`src/rtl/fir_ctrl_pkg.sv`:
```
// Shared types and constants for the multi-channel FIR sequencer.
// Optional build macro used by the top: FIR_CTRL_OVERRUN_EN.
package fir_ctrl_pkg;

    localparam logic [2:0] ST_IDLE = 3'd0;
    localparam logic [2:0] ST_INIT = 3'd1;
    localparam logic [2:0] ST_WAIT = 3'd2;
    localparam logic [2:0] ST_EXEC = 3'd3;
    localparam logic [2:0] ST_DONE = 3'd4;

    // Coefficient ROM read latency, spent in the WAIT state.
    localparam int WAIT_LAT = 1;

    typedef enum logic [2:0] {
        S_IDLE = ST_IDLE,
        S_INIT = ST_INIT,
        S_WAIT = ST_WAIT,
        S_EXEC = ST_EXEC,
        S_DONE = ST_DONE
    } fir_state_t;

    function automatic int ch_width(input int n);
        return (n > 1) ? $clog2(n) : 1;
    endfunction

endpackage

```
`src/rtl/fir_tap_counter.sv`:
```
// Loadable up-counter that saturates at a programmable terminal value.
// Used for both the tap index and the channel index.
module fir_tap_counter #(
    parameter int W = 6
) (
    input  logic         clk,
    input  logic         rst,
    input  logic         load_i,
    input  logic [W-1:0] load_val_i,
    input  logic         inc_i,
    input  logic [W-1:0] term_val_i,
    output logic [W-1:0] cnt_o,
    output logic         tc_o
);

    logic [W-1:0] cnt_q, cnt_d;

    always_comb begin
        cnt_d = cnt_q;
        if (load_i) begin
            cnt_d = load_val_i;
        end else if (inc_i && !tc_o) begin
            cnt_d = cnt_q + 1'b1;
        end
    end

    always_ff @(posedge clk or posedge rst) begin
        if (rst) begin
            cnt_q <= '0;
        end else begin
            cnt_q <= cnt_d;
        end
    end

    assign cnt_o = cnt_q;
    assign tc_o  = (cnt_q == term_val_i);

endmodule

```
`src/rtl/fir_mc_seq_ctrl.sv`:
```
// Multi-channel FIR sequencer: one TDM frame per handshake, runtime tap count.
// Build macro FIR_CTRL_OVERRUN_EN adds a sticky overrun flag output.
module fir_mc_seq_ctrl
    import fir_ctrl_pkg::*;
#(
    parameter int  FIR_SIZE = 64,
    parameter int  NUM_CH   = 4,
    localparam int AW       = $clog2(FIR_SIZE),
    localparam int CW       = ch_width(NUM_CH)
) (
    input  logic          clk,
    input  logic          rst,
    input  logic          inputValid,
    output logic          inputReady,
    input  logic [AW:0]   tapCount,
    output logic          outputValid,
    input  logic          outputReady,
    output logic [AW-1:0] address,
    output logic [CW-1:0] channel,
    output logic          flush,
    output logic          shift,
    output logic          freeze,
    output logic          macEn,
`ifdef FIR_CTRL_OVERRUN_EN
    output logic          overrun,
`endif
    output logic          frameDone
);

    fir_state_t    ps_q, ps_d;
    logic [AW:0]   n_q, n_d;
    logic [3:0]    wait_q, wait_d;

    logic [AW-1:0] tap_cnt, tap_term;
    logic          tap_tc, tap_load, tap_inc;
    logic [CW-1:0] ch_cnt;
    logic          ch_tc, ch_load, ch_inc;
    logic          done_hs;

    assign done_hs  = (ps_q == S_DONE) && outputReady;
    assign tap_term = AW'(n_q - 1'b1);

    // Tap index sits at 0 outside EXEC/DONE, so WAIT presents address 0 and
    // every EXEC starts from 0; DONE keeps the last tap until the handshake.
    assign tap_load = ((ps_q != S_EXEC) && (ps_q != S_DONE)) || done_hs;
    assign tap_inc  = (ps_q == S_EXEC);

    assign ch_load  = done_hs && ch_tc;
    assign ch_inc   = done_hs;

    fir_tap_counter #(.W(AW)) u_tap_cnt (
        .clk        (clk),
        .rst        (rst),
        .load_i     (tap_load),
        .load_val_i ('0),
        .inc_i      (tap_inc),
        .term_val_i (tap_term),
        .cnt_o      (tap_cnt),
        .tc_o       (tap_tc)
    );

    fir_tap_counter #(.W(CW)) u_ch_cnt (
        .clk        (clk),
        .rst        (rst),
        .load_i     (ch_load),
        .load_val_i ('0),
        .inc_i      (ch_inc),
        .term_val_i (CW'(NUM_CH - 1)),
        .cnt_o      (ch_cnt),
        .tc_o       (ch_tc)
    );

    always_ff @(posedge clk or posedge rst) begin
        if (rst) begin
            ps_q   <= S_IDLE;
            n_q    <= '0;
            wait_q <= '0;
        end else begin
            ps_q   <= ps_d;
            n_q    <= n_d;
            wait_q <= wait_d;
        end
    end

    always_comb begin
        ps_d        = ps_q;
        n_d         = n_q;
        wait_d      = 4'd0;
        inputReady  = 1'b0;
        outputValid = 1'b0;
        flush       = 1'b0;
        shift       = 1'b0;
        freeze      = 1'b0;
        macEn       = 1'b0;
        frameDone   = 1'b0;
        unique case (ps_q)
            S_IDLE: begin
                inputReady = ~rst;
                if (inputValid) begin
                    ps_d = S_INIT;
                    n_d  = (tapCount == '0 || tapCount > (AW+1)'(FIR_SIZE))
                         ? (AW+1)'(FIR_SIZE) : tapCount;
                end
            end
            S_INIT: begin
                shift = 1'b1;
                flush = 1'b1;
                ps_d  = S_WAIT;
            end
            S_WAIT: begin
                wait_d = wait_q + 4'd1;
                if (wait_q == 4'(WAIT_LAT - 1)) begin
                    ps_d = S_EXEC;
                end
            end
            S_EXEC: begin
                macEn = 1'b1;
                if (tap_tc) begin
                    ps_d = S_DONE;
                end
            end
            S_DONE: begin
                outputValid = 1'b1;
                freeze      = 1'b1;
                // Decoded from state/counter only: marks the last channel's
                // result, consumed in the same cycle when outputReady is high.
                frameDone   = ch_tc;
                if (outputReady) begin
                    ps_d = ch_tc ? S_IDLE : S_INIT;
                end
            end
            default: ps_d = S_IDLE;
        endcase
    end

    assign address = tap_cnt;
    assign channel = ch_cnt;

`ifdef FIR_CTRL_OVERRUN_EN
    logic busy_vld, busy_vld_q, overrun_q;

    assign busy_vld = inputValid && (ps_q != S_IDLE);

    always_ff @(posedge clk or posedge rst) begin
        if (rst) begin
            busy_vld_q <= 1'b0;
            overrun_q  <= 1'b0;
        end else begin
            busy_vld_q <= busy_vld;
            overrun_q  <= overrun_q | (busy_vld & busy_vld_q);
        end
    end

    assign overrun = overrun_q;
`endif

endmodule

```
`config.mk`:
```
export PLATFORM = asap7
export DESIGN_NAME = fir_mc_seq_ctrl
export DESIGN_NICKNAME = d
export VERILOG_FILES = /design/src/rtl/fir_ctrl_pkg.sv /design/src/rtl/fir_tap_counter.sv /design/src/rtl/fir_mc_seq_ctrl.sv
export SDC_FILE = /design/constraint.sdc
export NUM_CORES = 1
export LEC_CHECK = 0
export BUFFER_PORTS_ARGS = -buffer_cell BUFx2_ASAP7_75t_R
export CAP_MARGIN = 30
export CORE_UTILIZATION = 49
export CORNER = BC
export CTS_BUF_LIST = BUFx4_ASAP7_75t_R
export DETAILED_ROUTE_END_ITERATION = 7
export HOLD_SLACK_MARGIN = 12.0
export PLACE_DENSITY = 0.74
export SETUP_SLACK_MARGIN = 20.0
export SKIP_LAST_GASP = 1
export SLEW_MARGIN = 0
export SYNTH_ARGS = -nofsm -noshare
export SYNTH_HDL_FRONTEND = slang
export SYNTH_HIERARCHICAL = 1
export SYNTH_MINIMUM_KEEP_SIZE = 0
export SYNTH_SLANG_ARGS = --single-unit
```
`constraint.sdc`:
```
# times in ps, capacitances in fF
create_clock -name clk -period 440 [get_ports clk]
set_clock_uncertainty 20 [all_clocks]
set_input_delay 44 -clock clk [delete_from_list [all_inputs] [get_ports clk]]
set_output_delay 44 -clock clk [all_outputs]
set_load 2 [all_outputs]
```
==> qor.yml, run 1 <==
run_status:
  status: "complete, no violations"
sta:
  worstMarginPinSlew_ps: 85.8
  max_freq_mhz: 3360
  drv_slew: 0
  max_slew_margin_pct: 73.2
  hold_viol_final: 0
  min_period_over_period_pct: 67.7
  fin_setup_tns_ps: 0
  rsz0062_at_grt: "false"
  setup_viol: 0
  min_period_ps: 298
drt:
  drt-pass1-iter-count: 2
  antenna_left: 0
  vias: 1494
  avgRoutedWirePerCell_um: 1.27
  dr_wl_m3_um: 187
  drt-m2-wl_um: 125
  wl_um: 348
  drc: 0
  wl_m4_um: 25
  drt-initial-drc-count: 23
  vias_per_cell: 5.45
flow_run:
  maxCapViolations: 0
die:
  die_h_um: 8.58
  io_pins: 26
  start_util_pct: 50.1
  die_x_um: 8.58
  core_um2: 42.3
  rows: 24
  dieArea_um2: 73.7
yosys:
  yosys.area.top_type: "DFFASRHQNx1"
  ys_ff_latch: 21
  yosysWarnings: 34
  synth_top_area_share_pct: 37.5
  synth-main-ff-cell: "DFFASRHQNx1"
  async_flop_share_pct: 100
  syn_area_per_cell_um2: 0.134
  ys_seq_area_share_pct: 37.5
  netlist-cell-type-count: 33
  syn_area_um2: 21.2
  syn_inst: 159
  synthTopCellsByArea: "DFFASRHQNx1 (37%), OAI21x1 (7.1%), XOR2x2 (6.0%)"
place:
  gp_congestion: 0.511
  placed_area_um2: 25.5
  hpwl_um: 292
  dp.cells: 259
  port_buffers: 25
critical_path:
  worstPathArrival_ps: 304
  worstSetupPathType: "reg -> reg"
  cp_top_family: "simple AND/OR/NAND/NOR gates"
  end_kind: "flop"
  cp_max_fo: 5
  slowest_delay_ps: 56
  cp-start-kind: "flop"
  slowest_stage: "DFFASRHQNx1"
  path_buf_inv: 1
  path_cells: "AND3x1, AND3x1, XNOR2x2, XOR2x2, AND4x2, NAND2x1, INVx1, OR4x1, AND4x1, AO32x2"
  cp.required_ps: 446
  cpMostUsedCell: "AND3x1"
clocking:
  clock_latency_ps: 39
  clock-root-buffer: "BUFx4"
  cts_max_level: 1
  numCtsBuffers: 3
  tritoncts: "done"
  cts_resized: 0
  numClockSinks: 21
  path_clk_slew_ps: 18
  cts_buffer_depth: 2
final_layout:
  multi_input_area_um2: 11.5
  area_growth_pct: 25.7
  nFillCells: 248
  register_area_um2: 7.96
  finish.instance_area_um2: 26.7
  num-nets-final: 238
  fin_cells: 274
  n_antenna_cell: 0
  drive_above_1_share_pct: 38.1
global_routing:
  grt_pass1_wl_um: 610
  grt_max_degree: 15
  grt_pass1_vias: 1457
  grt_use_total_pct: 6.13
  overflow: 0
power_and_ir_drop:
  peakVddDrop_uv: 3220
  pwr_density_cell_nw_per_um2: 19500
  p_leak_nw: 13.9
min_path:
  min_path_type: "in -> async"
## cell usage after synthesis (3+ instances only)
library cell and count:
NAND2x1 9, OR3x1 13, XOR2x1 3, AND2x2 13
INVx1 25, OA211x2 3, XNOR2x2 6, OAI21x1 13
XOR2x2 8, TIEHIx1 3, OR4x1 3, AO21x1 5
DFFASRHQNx1 21, AND4x1 3, AND3x1 8
## worst paths after layout
| path | startpoint | endpoint | slack (ps) | cells after the start |
|---|---|---|---|---|
| max | n_q[0] | ps_q[0] | 142 | 10 |
| max reg2reg | n_q[0] | ps_q[0] | 142 | 10 |
| min | rst | ps_q[2] | 13 | 3 |
| min reg2reg | n_q[5] | n_q[5] | 21 | 1 |
| max in group asynchronous | rst | n_q[4] | 369 | 3 |
| min in group clk | tapCount[6] | n_q[0] | 15 | 4 |
## cell families (layout without fill, tap and decap cells)
family,count (synthesis),after routing,share of synthesized area [%]
and+or+nand+nor,57,57,24.7
buffers and inverters,31,68,7.42
AOI/OAI and AO/OA,29,29,16.6
DFF,21,21,37.5
xor gates and xnor gates,17,17,13.0
other,4,34,0.824
## flip-flops by register name (all words and copies together) (netlist names)
signal / count
n_q: 6
ps_q: 3
u_ch_cnt/cnt_o: 2
u_tap_cnt/cnt_o: 6
wait_q: 4
## metrics by stage
step	worst slack, ps	util, %	hold slack [ps]	power (W)
6_report	142	63.0	13.3	0.000520
5_1_grt	136	63.0	15.2	0.000539
4_1_cts	142	63.0	13.6	0.000523
3_5_place_dp	144	60.2	20.6	0.000478
3_3_place_gp	151	60.2	21.1	0.000471
2_1_floorplan	155	-	10.9	0.000435
## timing repair
item / CTS / global route
hold endpoints to repair: 27 / 0
setup buffers: 0 / 0
setup endpoints to repair: 0 / 0
hold buffers: 11 / 0
## per-layer routing
metal  vias to the layer above  part of all wire, %  GRT usage (%)
M1                         612                    -              -
M2                         805                   36           12.7
M3                          62                   54           13.2
M4                          15                  7.2           1.70
M5                           0                  2.6           1.95
M6                           0                    0              0
M7                           -                    0              0
## worst reg2reg max path, delay by kind of cell, from the launching register on
family	cells	stage delay, ps
buffers and inverters	1	12
and+or+nand+nor	6	127
AOI/OAI and AO/OA	1	21
DFF	1	56
xor gates and xnor gates	2	50
## area by class of cell
cell class | instances | share of cell area [%]
inverter | 28 | 4.81
multi-input combinational | 103 | 43.2
timing repair buffer | 36 | 9.84
clock buffer | 4 | 1.53
sequential | 21 | 29.8
tie | 34 | 5.57
tap | 48 | 5.25
## power breakdown
part            total, W  internal [W]  switching [W]
sequential      0.000156      0.000107      0.0000489
combinational   0.000321      0.000185       0.000136
clock          0.0000436     0.0000218      0.0000218
## cell usage in the layout, fill, tap and decap left out, types with 5 or more instances in the layout
cell type,instances
NAND2x1,9
AND3x1,8
BUFx2,36
DFFASRHQNx1,21
OR3x1,13
TIELOx1,8
OAI21x1,13
XNOR2x2,6
AND2x2,13
INVx1,25
TIEHIx1,26
AO21x1,5
XOR2x2,8
No activity file was read; power rests on OpenSTA's default activity.
==> run 2, diff against run 1 <==
Settings changed: ABC_AREA set to 1, PLACE_DENSITY 0.74 to 0.73.
Clock period 440 ps to 300 ps, I/O delays scaled along.
==> run 2 against run 1 <==
Worst setup slack worse by 110 ps. Critical path depth up 2. Largest power group unchanged. Sequential share of layout area down 5.7 points. Non-clock buffer count up 18. Critical path type unchanged. Combinational power up 120%. Wire length up 12%.
==> qor.yml, run 2 <==
critical_path:
  r2r_slack_ps: 35
  r2r_cells: 12
  cp.required_ps: 307
  worstPathArrival_ps: 272
  cp-start-kind: "flop"
  r2r-end: "ps_q[1]"
  cp_max_fo: 3
  worstSetupPathType: "reg -> reg"
  r2r_start: "n_q[1]"
  end_kind: "flop"
yosys:
  syn_area_um2: 26.4
  synth-main-ff-cell: "DFFASRHQNx1"
  synth_xor_area_share_pct: 14.2
  syn_area_per_cell_um2: 0.127
  yosys.cell_count.top_type: "NOR2x1"
  ys_ff_latch: 21
  synth-simple-area-share_pct: 35.5
  syn_inst: 208
  yosys.area_share.adder_pct: 0
  ys_seq_area_share_pct: 30.1
  yosys.area.top_type: "DFFASRHQNx1"
  netlist-cell-type-count: 27
  synth_compound_area_share_pct: 11.0
  synth_comb_area_leader: "simple AND/OR/NAND/NOR gates"
  yosysWarnings: 34
  synth_common_cells: "NOR2x1 (31), INVx1 (30), NAND2x1 (23)"
  synthTopCellsByArea: "DFFASRHQNx1 (30%), NOR2x1 (10%), NAND2x1 (7.6%)"
  synth_top_area_share_pct: 30.1
  async_flop_share_pct: 100
clocking:
  clock-root-buffer: "BUFx4"
  tritoncts: "done"
  numClockSinks: 21
  cts_buffer_depth: 2
  clock_latency_ps: 39
  numCtsBuffers: 3
  cts_max_level: 1
  path_clk_slew_ps: 19
min_path:
  min_path_type: "in -> reg"
  worstHoldPathCells: 6
  min-delay-start: "tapCount[5]"
  worstHoldEndpoint: "n_q[5]"
drt:
  drt-pass1-iter-count: 4
  drc: 0
  vias_per_cell: 5.10
  vias: 1745
  antenna_left: 0
  drt-initial-drc-count: 16
  wl_um: 391
  avgRoutedWirePerCell_um: 1.14
final_layout:
  finish.instance_area_um2: 33.0
  final_common_cell: "BUFx2"
  final_cell_mix: "BUFx2 (51), NOR2x1 (31), INVx1 (30)"
  n_antenna_cell: 0
  num-nets-final: 302
  nFillCells: 301
  final_core_util_pct: 64.5
  area_growth_pct: 24.9
  drive_above_1_share_pct: 36.6
sta:
  min_period_ps: 265
  max_slew_margin_pct: 74.1
  drv_slew: 0
  hold_viol_final: 0
  max_freq_mhz: 3780
  min_period_over_period_pct: 88.2
  fin_setup_tns_ps: 0
  setup_slack_ps: 35.5
  fin_hold_ws_ps: 12.7
  worstMarginPinSlew_ps: 82.8
  setup_viol: 0
  rsz0062_at_grt: "false"
die:
  die_x_um: 9.34
  io_pins: 26
  rows: 26
  die_h_um: 9.34
  start_util_pct: 51.6
  dieArea_um2: 87.3
  core_um2: 51.2
power_and_ir_drop:
  pwr_density_cell_nw_per_um2: 30000
  internal_power_w: 0.000517
  clockPowerShare_pct: 6.1
  switching_share_pct: 47.7
  combPwrFrac_pct: 71.1
  p_switching_w: 0.000472
  p_leak_nw: 17.9
  seqPwrFrac_pct: 22.8
  peakVddDrop_uv: 7460
flow_run:
  maxCapViolations: 0
run_status:
  status: "complete, no violations"
global_routing:
  grt.busiest_layer: "M2"
  grt.m4_usage_pct: 1.78
  grt_use_total_pct: 6.08
  grt_pass1_wl_um: 701
  use_m2_pct: 13.3
  grt_pass1_vias: 1726
  overflow: 0
  grt_max_degree: 15
  grt_use_m3_pct: 12.5
place:
  gp_congestion: 0.529
  detailedPlace.worstSlack_ps: 29.7
  hpwl_um: 317
  port_buffers: 25
  placed_area_um2: 30.6
run 2: how the worst max path moves through the flow:
stage                 from  endpoint  slack [ps]  depth (start not counted)
finish              n_q[1]   ps_q[1]          35                         12
global route        n_q[1]   ps_q[0]          29                         12
CTS                 n_q[1]   ps_q[1]          27                         12
detailed placement  n_q[1]   ps_q[1]          30                         12
global placement    n_q[1]   ps_q[2]          34                         12
floorplan           n_q[0]   ps_q[2]          25                         12
run 2: cell type report:
| class | count | area (µm²) | share of cell area (%) |
|---|---|---|---|
| repair buffers | 54 | 3.98 | 12.1 |
| tie cells | 33 | 1.44 | 4.37 |
| well taps | 52 | 1.52 | 4.60 |
| inverters | 35 | 1.68 | 5.08 |
| flip-flops and latches | 21 | 7.96 | 24.1 |
| clock buffers | 3 | 0.306 | 0.928 |
| clock inverters | 1 | 0.0583 | 0.177 |
| multi-input cells | 143 | 16.1 | 48.7 |
run 2: stage by stage:
step,std cells,total power [W]
after CTS,341,0.000991
after global routing,342,0.00103
after detailed placement,311,0.000917
after global placement,311,0.000911
after floorplan,237,0.000848
final,342,0.000989
run 2: power by group through the flow:
stage               sequential [W]  combinational (W)   clock, W
floorplan                 0.000219           0.000629          0
global route              0.000231           0.000735  0.0000625
CTS                       0.000228           0.000703  0.0000598
detailed placement        0.000231           0.000686          0
finish                    0.000226           0.000703  0.0000598
global placement          0.000230           0.000682          0
run 2: worst max-delay path: stages (launching register included):
cell,delay [ps]
DFFASRHQNx1,46
NAND2x1,12
NOR2x1,15
AND3x1,23
XOR2x2,28
XNOR2x2,26
NOR2x1,8
NAND2x1,10
NOR2x1,10
NOR3x1,18
NOR2x2,15
NAND2x2,11
OAI21x1,10
run 2: kinds of logic after synthesis:
| family | Yosys count |
|---|---|
| simple gates | 93 |
| xor+xnor | 23 |
| other cells | 4 |
| compound gates | 27 |
| buf+inv | 40 |
| flops | 21 |
run 2: layer usage:
metal | vias up | wire (µm)
M6 | 0 | 0
M5 | 0 | 12
M2 | 934 | 158
M3 | 52 | 194
M7 | - | 0
M4 | 14 | 25
M1 | 745 | -
run 2: timing repair:
item,4_1_cts,5_1_grt
hold endpoints to repair,30,0
hold buffers,26,0
setup endpoints to repair,0,3
setup buffers,0,1
gates resized for setup,0,0
==> run 3, diff against run 2 <==
Settings changed: PLACE_DENSITY 0.73 to 0.74, SLEW_MARGIN 0 to 20, SYNTH_HIERARCHICAL 1 to unset, SYNTH_MINIMUM_KEEP_SIZE 0 to unset.
==> run 3 against run 2 <==
Clock-buffer cell count is 1 higher. Critical endpoint is now u_tap_cnt.cnt_o[0]. Highest routed layer unchanged. Sequential power is 15% lower. Maximum frequency is 9.2% higher. Clock power is 6.4% higher. Worst hold slack better by 1.9 ps. Critical path type unchanged.
==> qor.yml, run 3 <==
sta:
  min_period_ps: 242
  max_freq_mhz: 4130
  rsz0062_at_grt: "false"
  worstMarginPinSlew_ps: 62.6
  min_period_over_period_pct: 80.7
  max_slew_margin_pct: 80.4
  hold_viol_final: 0
  fin_setup_tns_ps: 0
  setup_viol: 0
  drv_slew: 0
yosys:
  syn_area_per_cell_um2: 0.125
  yosys.area.top_type: "DFFASRHQNx1"
  synth-main-ff-cell: "DFFASRHQNx1"
  syn_area_um2: 22.5
  synth_top_area_share_pct: 35.4
  ys_ff_latch: 21
  syn_inst: 180
  synth_common_cells: "INVx1 (32), NOR2x1 (24), DFFASRHQNx1 (21)"
  async_flop_share_pct: 100
  yosysWarnings: 1
  synthTopCellsByArea: "DFFASRHQNx1 (35%), NOR2x1 (9.3%), INVx1 (6.2%)"
  netlist-cell-type-count: 22
  ys_seq_area_share_pct: 35.4
  yosys.cell_count.top_type: "INVx1"
die:
  die_x_um: 8.77
  start_util_pct: 51.8
  rows: 24
  dieArea_um2: 76.9
  die_h_um: 8.77
  io_pins: 26
  core_um2: 43.4
clocking:
  path_clk_slew_ps: 16
  clock-root-buffer: "BUFx4"
  tritoncts: "done"
  cts_setup_buffers: 0
  cts_resized: 0
  numCtsBuffers: 3
  cts_buffer_depth: 2
  clock_latency_ps: 39
  cts_max_level: 1
  hold_buffers: 21
  numClockSinks: 21
global_routing:
  overflow: 0
  grt_pass1_vias: 1587
  grt_pass1_wl_um: 662
  grt_use_total_pct: 6.71
  grt_max_degree: 23
power_and_ir_drop:
  p_leak_nw: 14.2
  pwr_density_cell_nw_per_um2: 26100
  peakVddDrop_uv: 5040
critical_path:
  cp.required_ps: 306
  cp_max_fo: 7
  r2r-end: "u_tap_cnt.cnt_o[0]"
  cp-start-kind: "flop"
  r2r_start: "n_q[1]"
  end_kind: "flop"
  r2r_cells: 9
  worstSetupPathType: "reg -> reg"
  r2r_slack_ps: 58
  worstPathArrival_ps: 248
place:
  hpwl_um: 301
  port_buffers: 25
  gp_congestion: 0.511
  dp.cells: 269
final_layout:
  n_antenna_cell: 0
  fin_cells: 295
  final_core_util_pct: 64.9
  num-nets-final: 259
  final_common_cell: "BUFx2"
  drive_above_1_share_pct: 32.8
  area_growth_pct: 25.3
  final_cell_mix: "BUFx2 (47), INVx1 (32), NOR2x1 (24)"
drt:
  top_layer_used: "M5"
  drc: 0
  drt-initial-drc-count: 6
  drt-m2-wl_um: 141
  dr_wl_m3_um: 203
  drt-pass1-iter-count: 2
  antenna_left: 0
  vias_per_cell: 5.48
  wl_um: 394
  avgRoutedWirePerCell_um: 1.34
  vias: 1616
  wl_m4_um: 31
flow_run:
  maxCapViolations: 0
min_path:
  min_path_type: "in -> async"
run_status:
  status: "complete, no violations"
-- run 3: stage by stage --
step / total power, W / area (µm²) / worst slack [ps] / hold slack, ps
finish: 0.000736 / 28.2 / 57.8 / 14.6
global route: 0.000765 / 28.2 / 49.8 / 15.1
CTS: 0.000739 / 28.1 / 57.9 / 12.2
detailed placement: 0.000669 / 26.1 / 59.4 / 27.1
global placement: 0.000666 / 26.1 / 64.4 / 27.3
floorplan: 0.000621 / 23.3 / 78.8 / 21.2
-- run 3: report_power, final --
part / internal, W / switching [W]
registers: 0.000142 / 0.0000512
clock network: 0.0000319 / 0.0000317
logic: 0.000195 / 0.000284
total: 0.000369 / 0.000366
-- run 3: cell families after synthesis --
| family | synth area share, % |
|---|---|
| other cells | 0.195 |
| compound gates | 15.5 |
| buf+inv | 9.80 |
| xor+xnor | 6.49 |
| flops | 35.4 |
| simple gates | 32.6 |
-- run 3: worst max-delay path: stages (launching register included) --
cell	delay [ps]
DFFASRHQNx1	67
NAND2x2	23
NOR2x2	14
AOI21x1	20
NAND2x2	11
INVx2	6
NOR2x1	8
AOI21x1	31
NOR2x1	16
AOI21x1	11
-- run 3: metal layers --
metal | GRT usage (%) | vias up
M1 | - | 665
M2 | 13.1 | 861
M3 | 14.3 | 71
M4 | 2.36 | 19
M5 | 2.92 | 0
M6 | 0 | 0
M7 | 0 | -
-- run 3: how the worst max path moves through the flow --
stage	end	startpoint	slack [ps]
floorplan	u_tap_cnt.cnt_o[0]	u_tap_cnt.cnt_o[5]	79
global placement	u_tap_cnt.cnt_o[0]	n_q[1]	64
detailed placement	u_tap_cnt.cnt_o[0]	n_q[1]	59
CTS	u_tap_cnt.cnt_o[0]	n_q[1]	58
global route	u_tap_cnt.cnt_o[0]	n_q[1]	50
finish	u_tap_cnt.cnt_o[0]	n_q[1]	58
-- run 3: area by class of cell --
class                   instances  area, µm²
clock buffers                   4      0.408
multi-input cells             116       12.3
well taps                      48       1.40
fillers                       227       15.2
repair buffers                 48       3.51
flip-flops and latches         21       7.96
inverters                      37       1.69
tie cells                      21      0.919
